<file path="src/rtl/deserializer_n.sv">
// deserializer_n: serial-to-parallel receiver for the 100 kHz domain.
// Shifts in WIDTH bits strobed by write_in and presents the assembled word
// to the downstream queue with a data_ready/ack_in handshake.
//
// Handshake: data_ready rises on the edge that accepts the final bit of a
// frame and stays high, with data_out and parity_err frozen, until ack_in is
// sampled high. The ack edge clears the word and the block re-arms one cycle
// later. status_out is high exactly while bits are being accepted.
//
// Optional feature: define DESER_PARITY_EN to append one parity bit to every
// frame and drive parity_err; without it parity_err is tied low and the port
// list is unchanged.
//
// The FSM state is held in state_q (type state_t) for checkers to bind to.
module deserializer_n #(
  parameter int WIDTH       = 8,
  parameter int MSB_FIRST   = 1,
  parameter int TIMEOUT_CYC = 0,
  parameter int PARITY_ODD  = 0
) (
  input  logic                       clock_100KHZ,
  input  logic                       reset,
  input  logic                       data_in,
  input  logic                       write_in,
  input  logic                       ack_in,
  output logic                       status_out,
  output logic [WIDTH-1:0]           data_out,
  output logic                       data_ready,
  output logic [$clog2(WIDTH+2)-1:0] bit_count,
  output logic                       timeout_err,
  output logic                       parity_err
);

  localparam int CW = $clog2(WIDTH + 2);
  localparam int IW = (TIMEOUT_CYC < 2) ? 1 : $clog2(TIMEOUT_CYC + 1);

`ifdef DESER_PARITY_EN
  localparam int FRAME_BITS = WIDTH + 1;
`else
  localparam int FRAME_BITS = WIDTH;
`endif

  typedef enum logic [1:0] {
    ST_START   = 2'd0,
    ST_RECEIVE = 2'd1,
`ifdef DESER_PARITY_EN
    ST_PARITY  = 2'd2,
`endif
    ST_WAIT    = 2'd3
  } state_t;

  state_t          state_q;
  state_t          state_d;
  logic [WIDTH-1:0] data_q;
  logic [CW-1:0]    count_q;
  logic [IW-1:0]    idle_q;
  logic             timeout_q;
  logic             active;
  logic             last_data;
  logic             timeout_hit;

  // Receiving window (data or parity bit) and the frame-complete / stale-word decisions.
  always_comb begin
    active = (state_q == ST_RECEIVE);
`ifdef DESER_PARITY_EN
    if (state_q == ST_PARITY) active = 1'b1;
`endif
    last_data   = (state_q == ST_RECEIVE) && write_in && (count_q == CW'(WIDTH - 1));
    timeout_hit = (TIMEOUT_CYC > 0) && active && (count_q != '0) && !write_in &&
                  (int'(idle_q) == TIMEOUT_CYC - 1);
  end

  // State register; asynchronous reset drops any frame in progress.
  always_ff @(posedge clock_100KHZ or posedge reset) begin
    if (reset) state_q <= ST_START;
    else       state_q <= state_d;
  end

  // Next-state logic.
  always_comb begin
    state_d = state_q;
    case (state_q)
      ST_START:   state_d = ST_RECEIVE;
      ST_RECEIVE: begin
        if (last_data) begin
`ifdef DESER_PARITY_EN
          state_d = ST_PARITY;
`else
          state_d = ST_WAIT;
`endif
        end
      end
`ifdef DESER_PARITY_EN
      ST_PARITY: begin
        if (timeout_hit)   state_d = ST_RECEIVE;
        else if (write_in) state_d = ST_WAIT;
      end
`endif
      ST_WAIT:    if (ack_in) state_d = ST_START;
      default:    state_d = ST_START;
    endcase
  end

  // Handshake outputs decoded from the state.
  always_comb begin
    status_out = active;
    data_ready = (state_q == ST_WAIT);
  end

  // Datapath: shift register, bit counter, idle counter and error flags.
  always_ff @(posedge clock_100KHZ or posedge reset) begin
    if (reset) begin
      data_q    <= '0;
      count_q   <= '0;
      idle_q    <= '0;
      timeout_q <= 1'b0;
    end else begin
      timeout_q <= 1'b0;
      if (timeout_hit) begin
        // Stale partial word: discard and start counting a fresh frame.
        data_q    <= '0;
        count_q   <= '0;
        idle_q    <= '0;
        timeout_q <= 1'b1;
      end else if (active && write_in) begin
        idle_q <= '0;
        if (count_q != CW'(FRAME_BITS)) count_q <= count_q + 1'b1;
        if (state_q == ST_RECEIVE) begin
          if (MSB_FIRST != 0) data_q <= {data_q[WIDTH-2:0], data_in};
          else                data_q <= {data_in, data_q[WIDTH-1:1]};
        end
      end else if (active && (count_q != '0) && (TIMEOUT_CYC > 0)) begin
        idle_q <= idle_q + 1'b1;
      end else if (!active) begin
        idle_q <= '0;
      end

      if ((state_q == ST_WAIT) && ack_in) begin
        data_q  <= '0;
        count_q <= '0;
      end
    end
  end

`ifdef DESER_PARITY_EN
  logic parity_q;
  logic parity_sense;

  assign parity_sense = (PARITY_ODD != 0);

  // Parity flag: computed when the parity bit is accepted, held through WAIT.
  always_ff @(posedge clock_100KHZ or posedge reset) begin
    if (reset) begin
      parity_q <= 1'b0;
    end else if ((state_q == ST_PARITY) && write_in && !timeout_hit) begin
      parity_q <= ((^data_q) ^ data_in) != parity_sense;
    end else if ((state_q == ST_WAIT) && ack_in) begin
      parity_q <= 1'b0;
    end
  end

  assign parity_err = parity_q;
`else
  assign parity_err = 1'b0;
`endif

  assign data_out    = data_q;
  assign bit_count   = count_q;
  assign timeout_err = timeout_q;

endmodule

</file>
<file path="config.mk">
export PLATFORM = ihp-sg13g2
export DESIGN_NAME = deserializer_n
export DESIGN_NICKNAME = d
export VERILOG_FILES = /design/src/rtl/deserializer_n.sv
export SDC_FILE = /design/constraint.sdc
export NUM_CORES = 1
export LEC_CHECK = 0
export ABC_AREA = 1
export BUFFER_PORTS_ARGS = -buffer_cell sg13g2_buf_1
export CORE_AREA = 20 20 83 86
export CTS_CLUSTER_SIZE = 6
export DETAILED_ROUTE_END_ITERATION = 10
export DIE_AREA = 0 0 103 106
export PLACE_DENSITY = 0.53
export SLEW_MARGIN = 30
export SYNTH_ARGS = -nofsm -noshare
export SYNTH_HDL_FRONTEND = slang
export SYNTH_SLANG_ARGS = --single-unit
</file>
<file path="constraint.sdc">
create_clock -name clock_100KHZ -period 2.8 [get_ports clock_100KHZ]
set_clock_uncertainty 0.2 [all_clocks]
set_input_delay 0.42 -clock clock_100KHZ [delete_from_list [all_inputs] [get_ports clock_100KHZ]]
set_output_delay 0.42 -clock clock_100KHZ [all_outputs]
set_load 0.005 [all_outputs]
</file>
<file path="ihp-sg13g2_excerpts/config.mk">
# Some lines of ihp-sg13g2/config.mk
# The design's config.mk overrides what is set with ?=.
export DONT_USE_CELLS += \
sg13g2_lgcp_1 \
sg13g2_sighold \
sg13g2_slgcp_1 \
sg13g2_dfrbp_2
export MIN_ROUTING_LAYER    ?= Metal2
export MAX_ROUTING_LAYER    ?= Metal5
</file>
<file path="ihp-sg13g2_excerpts/tech.lef">
# Some lines of ihp-sg13g2/lef/sg13g2_tech.lef
LAYER Metal2
  TYPE ROUTING ;
  DIRECTION VERTICAL ;
  PITCH 0.48 ;
  WIDTH 0.20 ;
END Metal2
LAYER Metal3
  TYPE ROUTING ;
  DIRECTION HORIZONTAL ;
  PITCH 0.42 ;
  WIDTH 0.20 ;
END Metal3
LAYER Metal4
  TYPE ROUTING ;
  DIRECTION VERTICAL ;
  PITCH 0.48 ;
  WIDTH 0.20 ;
END Metal4
LAYER Metal5
  TYPE ROUTING ;
  DIRECTION HORIZONTAL ;
  PITCH 0.42 ;
  WIDTH 0.20 ;
END Metal5
# Some lines of ihp-sg13g2/lef/sg13g2_stdcell.lef
SITE CoreSite
  CLASS CORE ;
  SIZE 0.48 BY 3.78 ;
END CoreSite
</file>
<file path="ihp-sg13g2_excerpts/setRC.tcl">
# Some lines of ihp-sg13g2/setRC.tcl
# kohm/um and pF/um, for estimates until the routed wires are extracted.
set_layer_rc -layer Metal2 -resistance 2.53519E-03 -capacitance 1.69121E-04
set_layer_rc -layer Metal3 -resistance 1.54329E-03 -capacitance 1.82832E-04
set_layer_rc -layer Metal4 -resistance 6.31424E-04 -capacitance 1.66454E-04
set_layer_rc -layer Metal5 -resistance 6.84051E-04 -capacitance 8.57431E-05
set_wire_rc -signal -resistance 2.07259E-03 -capacitance 1.73072E-04
set_wire_rc -clock -resistance 2.48603E-03 -capacitance 1.44812E-04
</file>
<file path="ihp-sg13g2_excerpts/cells.lib">
/* Excerpt of the cell library that the flow read, with its values unchanged. Cells: for some kinds
   of gate, the type with the most instances after synthesis (run 1). It also covers part of the
   worst setup path after layout (run 1). Some of that path's arcs have their delay table, in full.
   Everything else is left out. */
/* ihp-sg13g2/lib/sg13g2_stdcell_typ_1p20V_25C.lib */
library (sg13g2_stdcell_typ_1p20V_25C) {
  delay_model : table_lookup;
  capacitive_load_unit (1,pf);
  leakage_power_unit : "1pW";
  time_unit : "1ns";
  voltage_unit : "1V";
  nom_temperature : 25;
  nom_voltage : 1.2;
  operating_conditions (sg13g2_stdcell_typ_1p20V_25C) {
    process : 1;
    temperature : 25;
    voltage : 1.2;
  }
  lu_table_template (TIMING_DELAY_7x7ds1) {
    variable_1 : input_net_transition;
    variable_2 : total_output_net_capacitance;
  }
  cell (sg13g2_buf_1) {
    area : 7.2576;
    pin (X) {
      direction : "output";
      function : "A";
      timing () {
        related_pin : "A";
        timing_sense : positive_unate;
        timing_type : combinational;
        cell_rise (TIMING_DELAY_7x7ds1) {
          index_1 ("0.0186, 0.0966, 0.174, 0.3294, 0.6408, 1.263, 2.5074");
          index_2 ("0.001, 0.0234, 0.039, 0.0648, 0.108, 0.18, 0.3");
          values ( \
            "0.0497009, 0.115315, 0.158891, 0.230819, 0.350969, 0.551218, 0.884669", \
            "0.0829743, 0.149228, 0.192875, 0.26469, 0.385024, 0.585176, 0.91895", \
            "0.103788, 0.170779, 0.214343, 0.286279, 0.406452, 0.606907, 0.940268", \
            "0.132908, 0.202704, 0.246186, 0.317797, 0.437829, 0.63809, 0.971759", \
            "0.172056, 0.249008, 0.292117, 0.363637, 0.483223, 0.683356, 1.01661", \
            "0.224761, 0.315172, 0.358203, 0.429152, 0.5489, 0.747993, 1.08054", \
            "0.295565, 0.406667, 0.45348, 0.525325, 0.64542, 0.845755, 1.1786" \
          );
        }
      }
    }
    pin (A) {
      direction : "input";
      capacitance : 0.00226339;
      rise_capacitance : 0.00229273;
      fall_capacitance : 0.00223405;
    }
  }
  cell (sg13g2_dfrbpq_1) {
    area : 48.9888;
    cell_leakage_power : 510.516;
    pin (Q) {
      direction : "output";
      function : "IQ";
      timing () {
        related_pin : "CLK";
        timing_sense : non_unate;
        timing_type : rising_edge;
        cell_rise (TIMING_DELAY_7x7ds1) {
          index_1 ("0.0186, 0.0966, 0.174, 0.3294, 0.6408, 1.263, 2.5074");
          index_2 ("0.001, 0.0234, 0.039, 0.0648, 0.108, 0.18, 0.3");
          values ( \
            "0.156312, 0.221556, 0.264872, 0.336742, 0.456284, 0.655461, 0.98727", \
            "0.193883, 0.259702, 0.303134, 0.374646, 0.494267, 0.693571, 1.02603", \
            "0.219552, 0.28525, 0.328671, 0.400172, 0.519756, 0.718981, 1.05283", \
            "0.258003, 0.323679, 0.367198, 0.438686, 0.558207, 0.75734, 1.0894", \
            "0.313349, 0.378983, 0.422406, 0.494019, 0.613563, 0.812697, 1.14462", \
            "0.389671, 0.455303, 0.498808, 0.570266, 0.689911, 0.889149, 1.22102", \
            "0.492522, 0.55849, 0.601935, 0.673454, 0.793027, 0.992345, 1.32417" \
          );
        }
      }
    }
    pin (CLK) {
      direction : "input";
      capacitance : 0.00276968;
      rise_capacitance : 0.00296935;
      fall_capacitance : 0.00253673;
    }
    pin (D) {
      direction : "input";
      capacitance : 0.00141962;
      rise_capacitance : 0.00140953;
      fall_capacitance : 0.00142972;
    }
    pin (RESET_B) {
      direction : "input";
      capacitance : 0.00508666;
      rise_capacitance : 0.00509659;
      fall_capacitance : 0.00507838;
    }
    ff (IQ,IQN) {
      clear : "RESET_B'";
      clocked_on : "CLK";
      next_state : "D";
    }
  }
  cell (sg13g2_inv_1) {
    area : 5.4432;
    cell_leakage_power : 63.0032;
    pin (Y) {
      direction : "output";
      function : "!(A)";
    }
    pin (A) {
      direction : "input";
      capacitance : 0.00286745;
      rise_capacitance : 0.0029192;
      fall_capacitance : 0.00281571;
    }
  }
  cell (sg13g2_nand2_1) {
    area : 7.2576;
    cell_leakage_power : 81.2456;
    pin (Y) {
      direction : "output";
      function : "!(A*B)";
    }
    pin (A) {
      direction : "input";
      capacitance : 0.00288593;
      rise_capacitance : 0.00292764;
      fall_capacitance : 0.00284422;
    }
    pin (B) {
      direction : "input";
      capacitance : 0.00297812;
      rise_capacitance : 0.00309603;
      fall_capacitance : 0.0028602;
    }
  }
}
</file>
=== Yosys cells after proc, flatten, opt, wreduce, memory -nomap -nowiden ===
Index checks and enable logic that the tools add are counted.

* Bits in registers: 14
* Output and inout bits: 16
* Word-level logic and storage cells: 29

* Add/subtract/negate cells: 1
* Eq/ne operators: 6
* Mux-type cells: 9
* Reductions and logical operators: 10

{| class="wikitable"
|+ Operators with widths
! kind !! number
|-
| $mux W8 || 3
|-
| $mux W4 || 3
|-
| $pmux W2 S3 || 1
|-
| $reduce_and A2 Y1 || 3
|-
| $reduce_bool A2 Y1 || 3
|-
| $add A4 B1 Y4 const B || 1
|-
| $eq A4 B3 Y1 const B || 1
|-
| $mux W2 || 2
|-
| $ne A4 B4 Y1 const B || 1
|-
| $logic_and A1 B1 Y1 || 3
|-
| $eq A2 B1 Y1 const B || 1
|-
| $eq A2 B2 Y1 const B || 1
|-
| $logic_not A2 Y1 || 1
|-
| $ne A2 B1 Y1 const B || 1
|-
| $ne A2 B2 Y1 const B || 1
|}

=== Depth between registers and ports, before layout ===
Gate-level depths: netlist (run 1).

* Depth after elaboration: 5
* Depth in mapped cells: 7
* Gate-level depth less buffers: 7

=== Worst setup path before layout (run 1) ===
OpenSTA, ideal clock, no wires.

* Path kind: input port to flip-flop
* Start point: input write_in
* End point: register count_q[3], in the netlist bit_count[3]
* Library setup time: 0.118 ns
* Data arrival time: 0.847 ns
* Required time: 2.482 ns
* Setup slack: 1.635 ns
* Stages on the path: 5
* Path buffers: 0
* Path through: nand3_1 > nor2_1 > nand3_1 > nand2_1 > nor2b_2

* Word-level cells in the longest chain between the ends: 3

{| class="wikitable"
|+ Ends and longest elaborated chain
! item !! line !! text
|-
| start: declaration || 24 || <nowiki>input logic write_in,</nowiki>
|-
| $logic_and A1 B1 Y1 || 125 || <nowiki>end else if (active && write_in) begin</nowiki>
|-
| $reduce_bool A2 Y1 (no source line) || -- ||
|-
| $reduce_and A2 Y1 (no source line) || -- ||
|-
| end signal: assignment || 127 || <nowiki>if (count_q != CW'(FRAME_BITS)) count_q <= count_q + 1'b1;</nowiki>
|-
| end: declaration || 55 || <nowiki>logic [CW-1:0] count_q;</nowiki>
|}

No other way between the ends.
A chain may end at the register's enable or synchronous reset.

=== Final worst setup path (run 1) ===
* Start point: register state_q[0]
* End point: output data_ready

* Word-level cells in the longest chain between the ends: 1

{| class="wikitable"
|+ Ends and longest elaborated chain
! item !! line !! text
|-
| start: declaration || 52 || <nowiki>state_t state_q;</nowiki>
|-
| start signal: assignment || 76 || <nowiki>else state_q <= state_d;</nowiki>
|-
| $eq A2 B2 Y1 || 107 || <nowiki>data_ready = (state_q == ST_WAIT);</nowiki>
|-
| end: declaration || 28 || <nowiki>output logic data_ready,</nowiki>
|}

No other way between the ends.

=== Use of the excerpt's cells after synthesis (run 1) ===
{| class="wikitable"
|+ Instances and area
! cell type !! number !! area (µm²)
|-
| nand2_1 || 16 || 116.1
|-
| inv_1 || 16 || 87.1
|-
| dfrbpq_1 || 14 || 685.8
|-
| buf_1 || 2 || 14.5
|-
| other types (10) || 28 || 261.3
|-
| total || 76 || 1,164.8
|}

=== Cell delays on the worst setup path of the routed design (run 1) ===
With extracted wires. A load is pins plus wire; the timer also models wire resistance, so a delay can differ from the table's value at that load.

* Path kind: flip-flop to output port
* Launch clock arrival: 0.1749 ns

{| class="wikitable"
|+ Arc by arc
! cell type !! arc !! transitions !! input wire delay (ns) !! input transition (ns) !! fanout !! load (pF) !! cell delay (ns) !! output arrival (ns)
|-
| dfrbpq_1 || CLK->Q || rise->rise || 0.0000 || 0.0781 || 4 || 0.0186 || 0.2364 || 0.4113
|-
| nand2_1 || B->Y || rise->fall || 0.0002 || 0.0831 || 2 || 0.0066 || 0.0812 || 0.4927
|-
| inv_1 || A->Y || fall->rise || 0.0000 || 0.0558 || 2 || 0.0088 || 0.0558 || 0.5485
|-
| buf_1 || A->X || rise->rise || 0.0001 || 0.0486 || 1 || 0.0074 || 0.0814 || 0.6300
|}

* Data arrival time: 0.6300 ns
* Required time: 2.1800 ns
* Setup slack: 1.5500 ns

==> results.md, run 1 <==
* Mapped Cells at 76
* Share of cells above drive strength 1 at 0.0825
* Final Cycle Share at 0.446
* DR iter-0 viols at 28
* Startpoint Class: register
* Clock latency on the worst-skew pair at 0.18 ns
* Root buffer cell: buf_2
* Vias/cell at 5.12
* Worst Tran Pin Value at 0.268 ns
* Initial antenna violation count at 0
* Post-Syn Area at 0.00116 mm^2
* Top post-synthesis cells by area: dfrbpq_1 59%, nand2_1 10%, inv_1 7.5%
* Worst min path class: reg2reg
* Largest net degree at the start of global routing at 9
* Synth warnings at 1
* CP Cell Sequence: nand2_1 > inv_1 > buf_1
* CP required at 2.18 ns
* Core Util, Final at 0.350
* Setup TNS at 0 ns
* Core area at 0.00377 mm^2
* Min-Delay Path Depth at 2
* Clk slew on worst S/H paths at 0.08 ns
* Initial Util at 0.309
* Tapcells at 0
* GP Congestion at 0.503
* Pleak at 157 nW
* Max frequency at 0.800 GHz
* R2R cell count at 5
* Slowest stage cell, crit path: dfrbpq_1
* Vias at 497
* GR Overflow Total at 0
* H-Tree Level Count at 1
* Routed wire length at 2.07 mm
* Max cap viols at 0
* Vias in the first global route at 531
* Final hold viol count at 0
* First-pass GRT wire length at 3.30 mm
* Die Ht at 106 um
* Post-CTS setup buffer count at 0
* Maximum fanout along the worst path at 4
* CTS Sinks at 14
* Largest area contributor in the netlist: dfrbpq_1
* # diodes at 0
* Die X at 103 um
* I/O pins at 21
* CP Data Arrival Time at 0.63 ns
* Synth unique cells at 14
* Die area at 0.0109 mm^2
* Post-route ant nets at 0
* Yosys top cell area share at 0.589
* Hold buffers post-CTS at 0
* Pwr per Cell Area at 474 mW/mm^2
* CP max stage delay at 0.24 ns
* Avg Inst Size Synth at 15.3 um^2
* First-pass DRT Iterations at 4
* RSZ-0062 raised after global routing: false
* CTS tree: built
* Pins over their fanout limit at 0
* Area delta synth->final at 13.6%
* Port Buffers at 18
* Critical Path End Type: output port
* Min Tclk post-route at 1.25 ns
* Wire per inst at 21.3 um
* CTS buffer count at 3
* Sequential element share of the synthesized area at 0.589
* Max transition margin at 0.893
* Num rows at 16
* Status: completed
* GRT Total Usage at 0.0289
* VDD IR max at 1.87 mV
* Post-CTS Resized at 0
* Filler Cells Inserted at 253
* Final Setup Violations at 0
* Clock buffer depth at 2
* Post-DP HPWL at 1.66 mm
* DR DRC count at 0
* Crit Path Category: reg2out
* Max-slew violation total from the final report at 0
* Nets at 104
* Seq cells post-synth at 14
[area by class of cell]
type                    instances  area (um^2)  area share
flip-flops and latches         14          686       0.519
multi-input cells              42          359       0.272
repair buffers                 19          138       0.104
inverters                      17         98.0      0.0741
clock buffers                   3         27.2      0.0206
tie cells                       2         14.5      0.0110
[worst paths after layout]
| check | startpoint | endpoint | slack (ns) |
|---|---|---|---|
| max | state_q[0] | data_ready | 1.55 |
| min | data_out[7] | data_out[7] | 0.10 |
| max reg2reg | state_q[0] | bit_count[3] | 1.69 |
| min reg2reg | data_out[7] | data_out[7] | 0.10 |
| max in group asynchronous | reset | data_out[0] | 1.72 |
| min in group asynchronous | reset | state_q[0] | 0.39 |
[layer usage]
metal,GRT usage,wire length [um]
Metal5,0,0
Metal4,0,0
Metal3,0.0520,1050
Metal2,0.0653,1010
[synthesized netlist by cell type]
master and n:
nand2_2 1, o21ai_1 9, a21o_1 1, nand3_1 5, a21oi_1 3, nand2_1 16, inv_1 16, nor2_1 4
dfrbpq_1 14, tielo 1, nor2b_2 2, nor2_2 1, buf_1 2, inv_4 1
[registers in the layout, indices dropped and copies added, names as in the netlist]
signal	cells
state_q	2
bit_count	4
data_out	8
[cell usage in the layout, fill, tap and decap left out]
cell type   n
buf_2       3
nand3_1     5
a21oi_1     3
nand2_2     1
nor2b_2     2
dfrbpq_1   14
a21o_1      1
nand2_1    16
tielo       2
o21ai_1     9
nor2_1      4
inv_1      16
nor2_2      1
inv_4       1
buf_1      19
[where the power goes]
group / internal [mW] / total (mW) / switching (mW)
clock: 0.0216 / 0.0607 / 0.0389
combinational: 0.0642 / 0.156 / 0.0915
sequential: 0.373 / 0.410 / 0.0368
total: 0.459 / 0.626 / 0.167
[worst max-delay path: cells and delay by family, from the launching register on]
kind | cells | cell delay (ns)
and+or+nand+nor | 1 | 0.08
DFF | 1 | 0.24
buffers and inverters | 2 | 0.14
[per-stage QoR]
step	worst slack [ns]	instances	hold slack [ns]	area, um^2	power (mW)
CTS	1.53	97	0.109	1320	0.637
detailed placement	1.42	94	0.0873	1300	0.579
floorplan	1.63	77	0.0759	1170	0.505
finish	1.55	97	0.105	1320	0.626
global placement	1.43	94	0.0781	1300	0.579
global route	1.48	97	0.136	1320	0.673
[logic make-up after synthesis]
group,count (synthesis),share of synthesized area
compound gates,13,0.104
buf+inv,19,0.0966
flops,14,0.589
other cells,1,0.00623
simple gates,29,0.204
No activity file was read; power rests on OpenSTA's default activity.
==> run 2: changes to the inputs <==
- clock period: 2.8 -> 1.3 ns (I/O delays scaled with it)
==> run 2 against run 1 <==
Final area increased by 3.0%. Die area unchanged. Total power increased by 120%. Clock power increased by 110%. Critical path depth increased by 3. First-iteration DRC count decreased by 7.1%. Register-to-register slack got worse by 1.5 ns. Utilization increased by 1.1 points. Clock-buffer cell count unchanged. Setup slack got worse by 1.4 ns. Sequential share of layout area decreased by 1.5 points. Critical endpoint is now bit_count[3].
==> results.md, run 2 (same netlist as run 1, synthesis figures left out) <==
* Max transition margin at 0.913
* Min Tclk post-route at 1.10 ns
* Commonest non-fill, non-tap cell in the layout: buf_1
* Pleak at 155 nW
* Port Buffers at 18
* Initial antenna violation count at 0
* Pre-CTS setup slack at 0.193 ns
* Routed wire length at 2.17 mm
* GRT Total Usage at 0.0300
* Hold Slack at 0.0307 ns
* VDD IR max at 5.13 mV
* Post-CTS setup buffer count at 0
* RSZ-0062 raised after global routing: false
* Worst Tran Pin Value at 0.219 ns
* H-Tree Level Count at 1
* First-pass DRT Iterations at 4
* GR Overflow Total at 0
* Largest net degree at the start of global routing at 9
* DR DRC count at 0
* Worst min path class: in2reg
* Num rows at 16
* Post-route ant nets at 0
* Area post-placement at 0.00132 mm^2
* Setup TNS at 0 ns
* Die X at 103 um
* Vias/cell at 5.22
* Clk slew on worst S/H paths at 0.07 ns
* First-pass GRT wire length at 3.51 mm
* Vias at 517
* # diodes at 0
* Core area at 0.00377 mm^2
* DR iter-0 viols at 26
* Final Setup Violations at 0
* Vias in the first global route at 554
* Area delta synth->final at 17.0%
* Power consumption at 1.36 mW
* GP Congestion at 0.502
* Pwr per Cell Area at 1000 mW/mm^2
* CTS tree: built
* CTS buffer count at 3
* Wire per inst at 22.0 um
* Core Util, Final at 0.361
* Clock buffer depth at 2
* Final Cycle Share at 0.849
* Final hold viol count at 0
* Critical Path End Type: register
* Max-slew violation total from the final report at 0
* Post-CTS Resized at 0
* Crit Path Category: reg2reg
* CP Data Arrival Time at 0.96 ns
* CP required at 1.16 ns
* Final cell count without fillers at 99
* Pins over their fanout limit at 0
* Post-DP HPWL at 1.74 mm
* Die area at 0.0109 mm^2
* Design Area, Final at 0.00136 mm^2
* Root buffer cell: buf_2
* Status: completed
* Share of cells above drive strength 1 at 0.0909
* I/O pins at 21
* Nets at 106
* Largest register FFs at 8
* Clock latency on the worst-skew pair at 0.17 ns
* Most frequent cells in the layout: 19 x buf_1, 16 x inv_1, 16 x nand2_1
* Tapcells at 0
* Placed insts at 95
* Initial Util at 0.309
* CTS Sinks at 14
* Max frequency at 0.906 GHz
* Worst setup margin at 0.196 ns
* Maximum fanout along the worst path at 7
* Die Ht at 106 um
* Max cap viols at 0
* Startpoint Class: register
run 2: layout make-up:
cell class | instances | area, um^2
fillers | 253 | 2410
flip-flops and latches | 14 | 686
multi-input cells | 42 | 359
repair buffers | 21 | 178
inverters | 17 | 98.0
clock buffers | 3 | 27.2
tie cells | 2 | 14.5
run 2: path summary, 6_finish.rpt:
| check | start | endpoint | cells past startpoint | slack (ns) |
|---|---|---|---|---|
| min in group asynchronous | reset | bit_count[0] | 2 | 0.20 |
| max in group asynchronous | reset | data_out[7] | 3 | 0.58 |
| worst max register to register | state_q[0] | bit_count[3] | 6 | 0.20 |
| worst min register to register | data_out[7] | data_out[7] | 2 | 0.10 |
| worst min-delay path | ack_in | state_q[1] | 4 | 0.03 |
| worst max-delay path | state_q[0] | bit_count[3] | 6 | 0.20 |
run 2: power breakdown:
group	switching, mW	internal, mW
Clock	0.0821	0.0465
Sequential	0.0793	0.804
Combinational	0.205	0.145
Total	0.366	0.995
run 2: critical path: stages, from the launching register on:
cell	delay (ns)
dfrbpq_1	0.24
nand2_2	0.08
nor2b_2	0.15
nand3_1	0.16
nand2_1	0.06
nand2_1	0.06
nor2b_2	0.05
run 2: routing by layer:
metal	GRT usage	vias up	routed length [um]	part of all wire
Metal5	0	-	0	0
Metal4	0	0	8	0.0037
Metal3	0.0490	4	1060	0.49
Metal2	0.0745	225	1110	0.51
Metal1	-	288	-	-
run 2: repair_timing:
action | 4_1_cts | 5_1_grt
hold endpoints to repair | 1 | 0
setup endpoints to repair | 0 | 0
hold buffers | 1 | 0
==> run 3: changes to the inputs <==
- clock period: 1.3 -> 1.1 ns (I/O delays scaled with it)
==> run 3 against run 2 <==
Routed wire length decreased by 6.5%. Setup slack got worse by 0.11 ns. Utilization increased by 1.1 points. Die area unchanged. Total power increased by 18%. Sequential share of layout area decreased by 1.2 points. Global-route usage decreased by 0.14 points. First-iteration DRC count decreased by 65%. Fmax increased by 8.7%. Via count decreased by 1.2%. Largest cell class unchanged. Largest power group unchanged. Highest routed layer unchanged.
==> results.md, run 3 (same netlist as run 1, synthesis figures left out) <==
* Placed insts at 97
* CTS buffer count at 3
* Clock buffer depth at 2
* Worst r2r src: state_q[1]
* Die X at 103 um
* Max cap viols at 0
* DR DRC count at 0
* Pwr per Cell Area at 1150 mW/mm^2
* Final Cycle Share at 0.923
* CP Data Arrival Time at 0.88 ns
* FF-to-FF End: bit_count[2]
* Area taken by multi-input logic gates at 359 um^2
* GRT Total Usage at 0.0285
* Status: completed
* GP Congestion at 0.503
* H-Tree Level Count at 1
* Final hold viol count at 0
* Pleak at 153 nW
* Routed wire length at 2.03 mm
* Register Area at 689 um^2
* Worst Hold Launch: ack_in
* Post-route ant nets at 0
* Die area at 0.0109 mm^2
* Max transition margin at 0.933
* Hold Slack at 0.00639 ns
* Final cell count without fillers at 102
* Max frequency at 0.985 GHz
* I/O pins at 21
* First-pass GRT wire length at 3.41 mm
* CTS tree: built
* Nets at 109
* Most frequent cells in the layout: 21 x buf_1, 16 x inv_1, 16 x nand2_1
* Core area at 0.00377 mm^2
* CTS Sinks at 14
* Maximum fanout along the worst path at 5
* VDD IR max at 11.0 mV
* Largest net degree at the start of global routing at 9
* Clock latency on the worst-skew pair at 0.17 ns
* Tapcells at 0
* Min Tclk post-route at 1.02 ns
* Worst setup margin at 0.0844 ns
* Power consumption at 1.61 mW
* Pins over their fanout limit at 0
* Post-DP HPWL at 1.68 mm
* Root buffer cell: buf_2
* Hold endpoint: state_q[1]
* # diodes at 0
* Final Setup Violations at 0
* Crit Path Category: reg2reg
* Vias at 511
* CP required at 0.96 ns
* Share of cells above drive strength 1 at 0.118
* Vias in the first global route at 572
* Max-slew violation total from the final report at 0
* Commonest non-fill, non-tap cell in the layout: buf_1
* Worst min path class: in2reg
* DR iter-0 viols at 9
* Startpoint Class: register
* Filler Cells Inserted at 256
* Clk slew on worst S/H paths at 0.07 ns
* Vias/cell at 5.01
* Area delta synth->final at 20.6%
* Port Buffers at 18
* Die Ht at 106 um
* Reg-to-reg slack, setup at 0.08 ns
* GR Overflow Total at 0
* Critical Path End Type: register
* Min-Delay Path Depth at 4
* Num rows at 16
* Worst Tran Pin Value at 0.169 ns
* Initial Util at 0.309
* Pre-CTS setup slack at 0.0764 ns
* First-pass DRT Iterations at 3
* Initial antenna violation count at 0
* Wire per inst at 19.9 um
* Largest register FFs at 8
* R2R cell count at 7
run 3: where the power goes:
group	internal [mW]	switching [mW]	total, mW
sequential	0.954	0.0943	1.05
clock	0.0549	0.0943	0.149
combinational	0.179	0.235	0.414
run 3: metrics by stage:
stage	utilization	cell area [um^2]	TNS [ns]
final	0.372	1400	0
after global routing	0.372	1400	-0.0124
after CTS	0.369	1390	0
after detailed placement	0.358	1350	0
after global placement	0.358	1350	0
after floorplan	-	1170	0
run 3: final cells by class:
cell class	instances	share of cell area
Sequential cell	14	0.491
Multi-Input combinational cell	42	0.256
Timing Repair Buffer	24	0.154
Inverter	17	0.0698
Clock buffer	3	0.0194
Tie cell	2	0.0103
run 3: critical path: stages (launching register included):
cell	delay [ns]
dfrbpq_2	0.21
inv_4	0.03
nand2_2	0.05
nor2b_2	0.10
nand3_1	0.15
buf_1	0.10
nand2_1	0.03
a21oi_1	0.03
run 3: worst max-delay path by stage:
stage                     from           end  slack (ns)
floorplan           state_q[0]  bit_count[3]        0.14
global placement      write_in  bit_count[3]        0.08
detailed placement    write_in  bit_count[3]        0.08
CTS                 state_q[0]  bit_count[3]        0.05
global route        state_q[1]  bit_count[2]      -0.008
finish              state_q[1]  bit_count[2]        0.08
run 3: timing repair:
action	CTS	global route
hold endpoints to repair	1	0
setup endpoints to repair	0	2
gates resized for setup	0	2
hold buffers	1	0
setup buffers	0	1
run 3: metal layers:
layer   part of all wire  global-route usage  wire [um]  vias up
Metal5                 0                   0          0        -
Metal4            0.0034                   0          7        0
Metal3              0.50              0.0510       1020        2
Metal2              0.49              0.0648       1000      217
Metal1                 -                   -          -      292
